**config.mk**
```make
export PLATFORM = ihp-sg13g2
export DESIGN_NAME = pifo_rank_queue
export DESIGN_NICKNAME = d
export VERILOG_FILES = /design/src/rtl/pifo_pkg.sv /design/src/rtl/pifo_key_cmp.sv /design/src/rtl/pifo_rank_queue.sv
export SDC_FILE = /design/constraint.sdc
export NUM_CORES = 2
export LEC_CHECK = 0
export BUFFER_PORTS_ARGS = -buffer_cell sg13g2_buf_2
export CAP_MARGIN = 20
export CORE_UTILIZATION = 30
export DETAILED_ROUTE_END_ITERATION = 8
export SETUP_SLACK_MARGIN = 0.05
export SYNTH_ARGS = -nofsm -noshare
export SYNTH_HDL_FRONTEND = slang
export SYNTH_SLANG_ARGS = --single-unit
```
**constraint.sdc**
```tcl
create_clock -name clk_dp -period 4.12 [get_ports clk_dp]
set_clock_uncertainty 0.1 [all_clocks]
set_input_delay 0.824 -clock clk_dp [delete_from_list [all_inputs] [get_ports clk_dp]]
set_output_delay 0.824 -clock clk_dp [all_outputs]
set_load 0.05 [all_outputs]
```
**src/rtl/pifo_pkg.sv**
```systemverilog
// Shared definitions for the PIFO rank queue: tuple field layout, stored
// entry type and the sort-key builder.
package pifo_pkg;

    localparam int OVF_LSB   = 28;
    localparam int ROUND_LSB = 17;
    localparam int CLASS_LSB = 12;
    localparam int META_W    = 12;

    localparam int OVF_W   = 2;
    localparam int ROUND_W = 11;
    localparam int CLASS_W = 5;
    localparam int RANK_W  = 19;
    localparam int KEY_W   = OVF_W + ROUND_W + CLASS_W;

    typedef struct packed {
        logic              valid;
        logic [RANK_W-1:0] rank;
        logic [META_W-1:0] meta;
    } pifo_entry_t;

    // Epoch is passed in already rebased so the key stays a plain unsigned compare.
    function automatic logic [KEY_W-1:0] pifo_key(
        input logic [OVF_W-1:0]   epoch,
        input logic [ROUND_W-1:0] round,
        input logic [CLASS_W-1:0] cls
    );
        return {epoch, round, cls};
    endfunction

endpackage

```
**src/rtl/pifo_key_cmp.sv**
```systemverilog
// One insert comparator: le=1 when a valid stored entry sorts at or before the
// incoming tuple. PIFO_EPOCH_WRAP_EN selects epoch rebasing against base.
module pifo_key_cmp
    import pifo_pkg::*;
(
    input  pifo_entry_t       entry,
    input  pifo_entry_t       new_entry,
    input  logic [OVF_W-1:0]  base,
    output logic              le
);
    logic [31:0]        e_w;
    logic [31:0]        n_w;
    logic [OVF_W-1:0]   e_ep;
    logic [OVF_W-1:0]   n_ep;
    logic [KEY_W-1:0]   e_key;
    logic [KEY_W-1:0]   n_key;
    logic               unused_bits;

    assign e_w = entry;
    assign n_w = new_entry;

`ifdef PIFO_EPOCH_WRAP_EN
    assign e_ep = e_w[OVF_LSB +: OVF_W] - base;
    assign n_ep = n_w[OVF_LSB +: OVF_W] - base;
`else
    logic unused_base;
    assign unused_base = ^base;
    assign e_ep = e_w[OVF_LSB +: OVF_W];
    assign n_ep = n_w[OVF_LSB +: OVF_W];
`endif

    assign e_key = pifo_key(e_ep, e_w[ROUND_LSB +: ROUND_W], e_w[CLASS_LSB +: CLASS_W]);
    assign n_key = pifo_key(n_ep, n_w[ROUND_LSB +: ROUND_W], n_w[CLASS_LSB +: CLASS_W]);

    // Bit 30 and the meta field never take part in ordering.
    assign unused_bits = ^{e_w[30], e_w[META_W-1:0], n_w[31:30], n_w[META_W-1:0]};

    assign le = entry.valid && (e_key <= n_key);

endmodule

```
**src/rtl/pifo_rank_queue.sv**
```systemverilog
// Sorted shift-register PIFO: pushes insert after all entries with key <= new
// key, pops remove index 0. Build option: PIFO_EPOCH_WRAP_EN (see pifo_key_cmp).
module pifo_rank_queue
    import pifo_pkg::*;
#(
    parameter int DEPTH = 16,
    parameter int CNT_W = 16
) (
    input  logic                   clk_dp,
    input  logic                   rst_n,
    input  logic                   tuple_in_pifo_VALID,
    input  logic [31:0]            tuple_in_pifo_DATA,
    input  logic                   pop_req,
    output logic                   pop_valid,
    output logic [31:0]            pop_data,
    output logic [31:0]            wire_out_last_pkt_info,
    output logic                   full,
    output logic                   empty,
    output logic [$clog2(DEPTH):0] count,
    output logic [CNT_W-1:0]       drop_cnt
);
    localparam int CW = $clog2(DEPTH) + 1;

    pifo_entry_t      entry_q  [DEPTH];
    pifo_entry_t      entry_d  [DEPTH];
    pifo_entry_t      src      [DEPTH];
    pifo_entry_t      src_prev [DEPTH];
    pifo_entry_t      new_entry;
    logic [31:0]      last_q, last_d;
    logic [CW-1:0]    count_q, count_d;
    logic             full_q, full_d;
    logic             empty_q, empty_d;
    logic             pop_valid_q, pop_valid_d;
    logic [CNT_W-1:0] drop_q, drop_d;
    logic [DEPTH-1:0] le, le_sel, therm, therm_prev, load, shift;
    logic             push, pop_fire, push_ok;
    logic [OVF_W-1:0] base;

    assign new_entry = tuple_in_pifo_DATA;
    assign base      = last_q[OVF_LSB +: OVF_W];
    assign push      = tuple_in_pifo_VALID & tuple_in_pifo_DATA[31];
    assign pop_fire  = pop_req & ~empty_q;
    // A simultaneous pop frees the slot the push needs, even when full.
    assign push_ok   = push & (~full_q | pop_fire);

    genvar gi;
    generate
        for (gi = 0; gi < DEPTH; gi++) begin : g_slot
            pifo_key_cmp u_cmp (
                .entry     (entry_q[gi]),
                .new_entry (new_entry),
                .base      (base),
                .le        (le[gi])
            );

            // src/le_sel describe the array after the optional pop compaction.
            if (gi == DEPTH - 1) begin : g_tail
                assign src[gi]    = pop_fire ? pifo_entry_t'('0) : entry_q[gi];
                assign le_sel[gi] = ~pop_fire & le[gi];
            end else begin : g_body
                assign src[gi]    = pop_fire ? entry_q[gi+1] : entry_q[gi];
                assign le_sel[gi] = pop_fire ? le[gi+1] : le[gi];
            end

            if (gi == 0) begin : g_head
                assign src_prev[gi] = pifo_entry_t'('0);
            end else begin : g_prev
                assign src_prev[gi] = src[gi-1];
            end

            assign entry_d[gi] = load[gi]  ? new_entry :
                                 shift[gi] ? src_prev[gi] : src[gi];
        end
    endgenerate

    // Prefix-AND keeps the insert mask a clean thermometer even if entries
    // outside the epoch window leave the comparator results non-monotonic.
    always_comb begin
        logic run;
        therm = '0;
        run   = 1'b1;
        for (int i = 0; i < DEPTH; i++) begin
            run      = run & le_sel[i];
            therm[i] = run;
        end
    end

    assign therm_prev = {therm[DEPTH-2:0], 1'b1};
    assign load       = {DEPTH{push_ok}} & ~therm & therm_prev;
    assign shift      = {DEPTH{push_ok}} & ~therm_prev;

    always_comb begin
        count_d     = count_q + {{(CW-1){1'b0}}, push_ok} - {{(CW-1){1'b0}}, pop_fire};
        full_d      = (count_d == CW'(DEPTH));
        empty_d     = (count_d == '0);
        pop_valid_d = pop_fire;
        last_d      = pop_fire ? entry_q[0] : last_q;
        drop_d      = drop_q;
        if (push && !push_ok && (drop_q != {CNT_W{1'b1}})) begin
            drop_d = drop_q + 1'b1;
        end
    end

    always_ff @(posedge clk_dp or negedge rst_n) begin
        if (!rst_n) begin
            for (int i = 0; i < DEPTH; i++) begin
                entry_q[i] <= '0;
            end
            last_q      <= '0;
            count_q     <= '0;
            full_q      <= 1'b0;
            empty_q     <= 1'b1;
            pop_valid_q <= 1'b0;
            drop_q      <= '0;
        end else begin
            for (int i = 0; i < DEPTH; i++) begin
                entry_q[i] <= entry_d[i];
            end
            last_q      <= last_d;
            count_q     <= count_d;
            full_q      <= full_d;
            empty_q     <= empty_d;
            pop_valid_q <= pop_valid_d;
            drop_q      <= drop_d;
        end
    end

    // The popped tuple and the feedback word are the same register.
    assign pop_valid              = pop_valid_q;
    assign pop_data               = last_q;
    assign wire_out_last_pkt_info = last_q;
    assign full                   = full_q;
    assign empty                  = empty_q;
    assign count                  = count_q;
    assign drop_cnt               = drop_q;

endmodule

```
# Word level (Yosys, flattened, before mapping)
# Index checks and enable logic that the tools add are counted.
[op_classes] n_eq_ne=2 n_bitwise=28 reduce_logical=21 addsub=3 n_lt_le_gt_ge=16 mux=63
[ops] operator="$mux W32" count=48
[ops] operator="$le A18 B18 Y1" count=16
[ops] operator="$and A16 B16 Y16" count=3
[ops] operator="$not A16 Y16" count=2
[ops] operator="$and A1 B1 Y1" count=19
[ops] operator="$logic_and A1 B1 Y1" count=18
[ops] operator="$add A16 B1 Y16 const B" count=1
[ops] operator="$ne A16 B16 Y1 const B" count=1
[ops] operator="$mux W1" count=15
[ops] operator="$add A5 B1 Y5" count=1
[ops] operator="$eq A5 B5 Y1 const B" count=1
[ops] operator="$logic_not A5 Y1" count=1
[ops] operator="$sub A5 B1 Y5" count=1
[ops] operator="$not A1 Y1" count=3
[ops] operator="$reduce_bool A3 Y1" count=1
[ops] operator="$logic_not A1 Y1" count=1
[ops] operator="$or A1 B1 Y1" count=1
[totals] regBits=568 word_cells=187 in_bits=36 output_inout_bits=88

# Depth between registers and ports, before layout
[depth] ltp_word=22 depth_mapped=21 ltp_nobuf=12

# Hierarchy
# Synthesis repeated with hierarchy kept, for this count alone.
[hier_totals] cells_unflattened=5121 hier_area_um2=72317.7
[modules_own_cells] module="pifo_rank_queue" cells_each=3777 seq_area_each_um2=27825.6 instances=1 area_each_um2=58208.9
[modules_own_cells] module="pifo_key_cmp" cells_each=84 seq_area_each_um2=0.0 instances=16 area_each_um2=881.8

# Worst setup path before layout
# OpenSTA, ideal clock, no wires.
[synth_path] path_kind="input to register" start="input port tuple_in_pifo_DATA[29]" end="register entry_q[110] (netlist name)" required_time_ns=3.903 setup_time_ns=0.117 path_buffers=9 arrival_ns=2.853 path_stages=21 slack_ns=1.050 path_cell_list="buf_4 -> buf_8 -> xor2_1 -> nor3_1 -> nand4_1 -> or2_1 -> nand3b_1 -> o21ai_1 -> buf_2 -> nand4_1 -> buf_4 -> buf_8 -> nor4_2 -> buf_8 -> a21o_1 -> buf_8 -> nor2b_2 -> buf_8 -> buf_16 -> a221oi_1 -> a21o_1"
[synth_lines] element="from (decl)" line="pifo_rank_queue.sv:12" source="input logic [31:0] tuple_in_pifo_DATA,"
[synth_lines] element="to (signal, indexed assignment)" line="pifo_rank_queue.sv:117" source="entry_q[i] <= entry_d[i];"
[synth_lines] element="to (decl)" line="pifo_rank_queue.sv:24" source="pifo_entry_t entry_q [DEPTH];"

==> flow_summary_export.csv <==
group,metric,value,unit
power,switching_share,0.316,
power,combPwrFrac,0.292,
floorplanning,taps,0,
sta,relSlewSlack,0.708,
sta,setup_tns,0,ns
logic_synthesis,syn_inst,4891,
finish,drive_gt1_frac,0.0893,
setup_path,worstPathRequired,4.25,ns
logic_synthesis,ys_ff_latch,568,
route,via_count,37000,
power,cellLeakagePower,10500,nW
placed_design,dp.cells,5019,
sta,final_hold_viol_count,0,
sta,final.min_clock_period,3.73,ns
logic_synthesis,syn_area,71300,µm²
floorplanning,die_h,522,µm
power,seqPwrFrac,0.500,
cts,cts_buffers,88,
logic_synthesis,yosysMostFrequentCell,"dfrbpq_1",
route,dr.pass1.iters,5,
logic_synthesis,synth_ff_type,"dfrbpq_1",
logic_synthesis,synth_largest_area_cell,"dfrbpq_1",
finish,instances_no_fill,5119,
floorplanning,die_w,522,µm
sta,tightest_slew,0.733,ns
route,wl,179000,µm
status,status,"finished, violations left",
cts,cts_buffer_depth,3,
placed_design,dp_slack,0.0676,ns
cts,htree_num_levels,4,
finish,nets,5145,
sta,whs,0.195,ns
placed_design,place_congestion,0.522,
route,wl_metal2,83400,µm
sta,slew_violations,0,
logic_synthesis,synth_nets,4927,
setup_path,arrival,3.85,ns
floorplanning,die-area,273000,µm²
global_route,antenna_found_initial,1,
route,wl_metal3,86300,µm
cts,root_buffer,"buf_16",
setup_path,reg2reg_slack,0.85,ns
power,powerDensity,336,nW/µm²
logic_synthesis,ys_warn_count,1,
cts,post-cts-setup-buffer-count,0,
route,antenna_left,0,
finish,final_util,0.318,
global_route,grt_usage,0.0822,
power,switching_power,7.94,mW
logic_synthesis,synth.top_cells.by_count,"568 x dfrbpq_1, 476 x o21ai_1, 432 x buf_1",
sta,min_period_over_period,0.905,
global_route,grt_max_degree,17,
power,ir_worst_vdd,13.7,mV
floorplanning,pin_count,124,
route,drc,0,
job,drv_cap,0,
setup_path,cp-start-kind,"input pin",
cts,clk_pin_slew_worst_paths,0.03,ns
floorplanning,rows,128,
power,total_power,25.2,mW
finish,design_area,75000,µm²
sta,fin_ws,0.393,ns
logic_synthesis,yosysSeqAreaShare,0.390,
finish,syn2layout_area_growth,5.20,%
route,routedWlPerCell,35.0,µm
logic_synthesis,ys_top_cells_by_area,"dfrbpq_1 39%, a221oi_1 7.4%, o21ai_1 6.1%",
sta,rsz0062_at_grt,"no",
global_route,grt_pass1_vias,36800,
sta,fmax,268,MHz
sta,setup_viol,0,
setup_path,criticalPathCategory,"in -> reg",
hold_path,min_path_type,"reg -> reg",
cts,cts.sinks,568,
global_route,grt_pass1_wl,269000,µm
cts,cts_tree,"done",
setup_path,end_kind,"flip-flop",
setup_path,crit_fanout,8,
placed_design,port-buffer-count,123,
status,violations,"max-fanout violations",
sta,drv_fanout,1,
logic_synthesis,syn_avg_cell_area,14.6,µm²
power,clockPowerShare,0.208,
global_route,grt-ovfl-total,0,
floorplanning,start_util,0.302,
floorplanning,core-area,236000,µm²
placed_design,place_area,70600,µm²
logic_synthesis,synth.top_cell.area_share,0.390,
cts,holdBufCountCts,0,
cts,cts_resized,0,
logic_synthesis,ys_types,39,
placed_design,post-dp-hpwl,144000,µm
route,wl_metal4,9110,µm
power,intPower,17.2,mW
cts,worstSkewPairLatency,0.36,ns
route,highest_layer,"Metal5",
route,drt_iter0_markers,2751,
route,viasPerCell,7.23,
-- state kept, by name (all words and copies together) (netlist names) --
name / flops
entry_q: 512
count: 5
drop_cnt: 16
pop_data: 32
pop_valid: 1
full: 1
empty: 1
-- layout by cell type (no fill, tap or decap), drive strengths merged, types with 15 or more instances in the layout --
cell and n:
buf 998, dfrbpq 568, o21ai 476, nand2 422
a221oi 365, nor2 324, a21oi 289, inv 281
a22oi 240, nand2b 195, and2 143, nor2b 125
mux2 114, a21o 89, nand3 89, xnor2 75
nor3 64, nand4 58, nor4 58, xor2 57
or2 20, and3 15, or3 15
-- worst max-delay path, cell delays in order --
cell      delay, ns
buf_2          0.10
buf_1          0.18
buf_1          0.16
nand2b_1       0.11
a21oi_1        0.06
a21oi_1        0.08
nor3_1         0.06
or3_1          0.18
o21ai_1        0.33
nand4_1        0.35
buf_2          0.20
or4_1          0.31
o21ai_1        0.14
buf_1          0.14
buf_2          0.15
buf_2          0.16
o21ai_1        0.08
a221oi_1       0.12
a21o_1         0.11
-- cell type report --
type                       count  area (µm²)
fill                       15500      161000
sequential                   568       27800
inverter                     281        1550
antenna                        3        16.3
multi-input combinational   3269       33500
timing repair buffer         901        7680
clock buffer                  97        4400
-- power groups by stage --
stage,sequential (mW),combinational [mW],clock (mW)
floorplan,11.5,6.32,0
global placement,12.6,7.02,0
detailed placement,12.6,7.17,0
CTS,12.6,7.22,5.23
global route,12.8,8.00,5.42
finish,12.6,7.34,5.24
-- path summary, 6_finish.rpt --
path / start / to / cells after the start
worst max-delay path: tuple_in_pifo_DATA[26] / entry_q[121]$_DFF_PN0_ / 19
worst min-delay path: drop_cnt[11]$_DFFE_PN0P_ / drop_cnt[11]$_DFFE_PN0P_ / 1
worst max register to register: empty$_DFF_PN1_ / entry_q[121]$_DFF_PN0_ / 16
worst min register to register: drop_cnt[11]$_DFFE_PN0P_ / drop_cnt[11]$_DFFE_PN0P_ / 1
max in group asynchronous: rst_n / entry_q[455]$_DFF_PN0_ / 6
min in group asynchronous: rst_n / entry_q[37]$_DFF_PN0_ / 1
-- per-layer routing --
layer   GRT usage  vias to the layer above
Metal2      0.187                    17700
Metal4    0.00152                       30
Metal1          -                    17800
Metal3      0.143                     1417
Metal5   0.000223                        -
-- cell families (layout without fill, tap and decap cells) --
| logic type | count (synthesis) | after routing | synth area share |
|---|---|---|---|
| flip-flops | 568 | 568 | 0.390 |
| XOR/XNOR | 132 | 132 | 0.0269 |
| AND/OR/NAND/NOR | 1564 | 1564 | 0.190 |
| buffers and inverters | 1054 | 1279 | 0.139 |
| multiplexers | 114 | 114 | 0.0290 |
| AO/OA/AOI/OAI | 1459 | 1459 | 0.224 |
| other | 0 | 3 | 0 |
(Power assumes the default switching activity.)
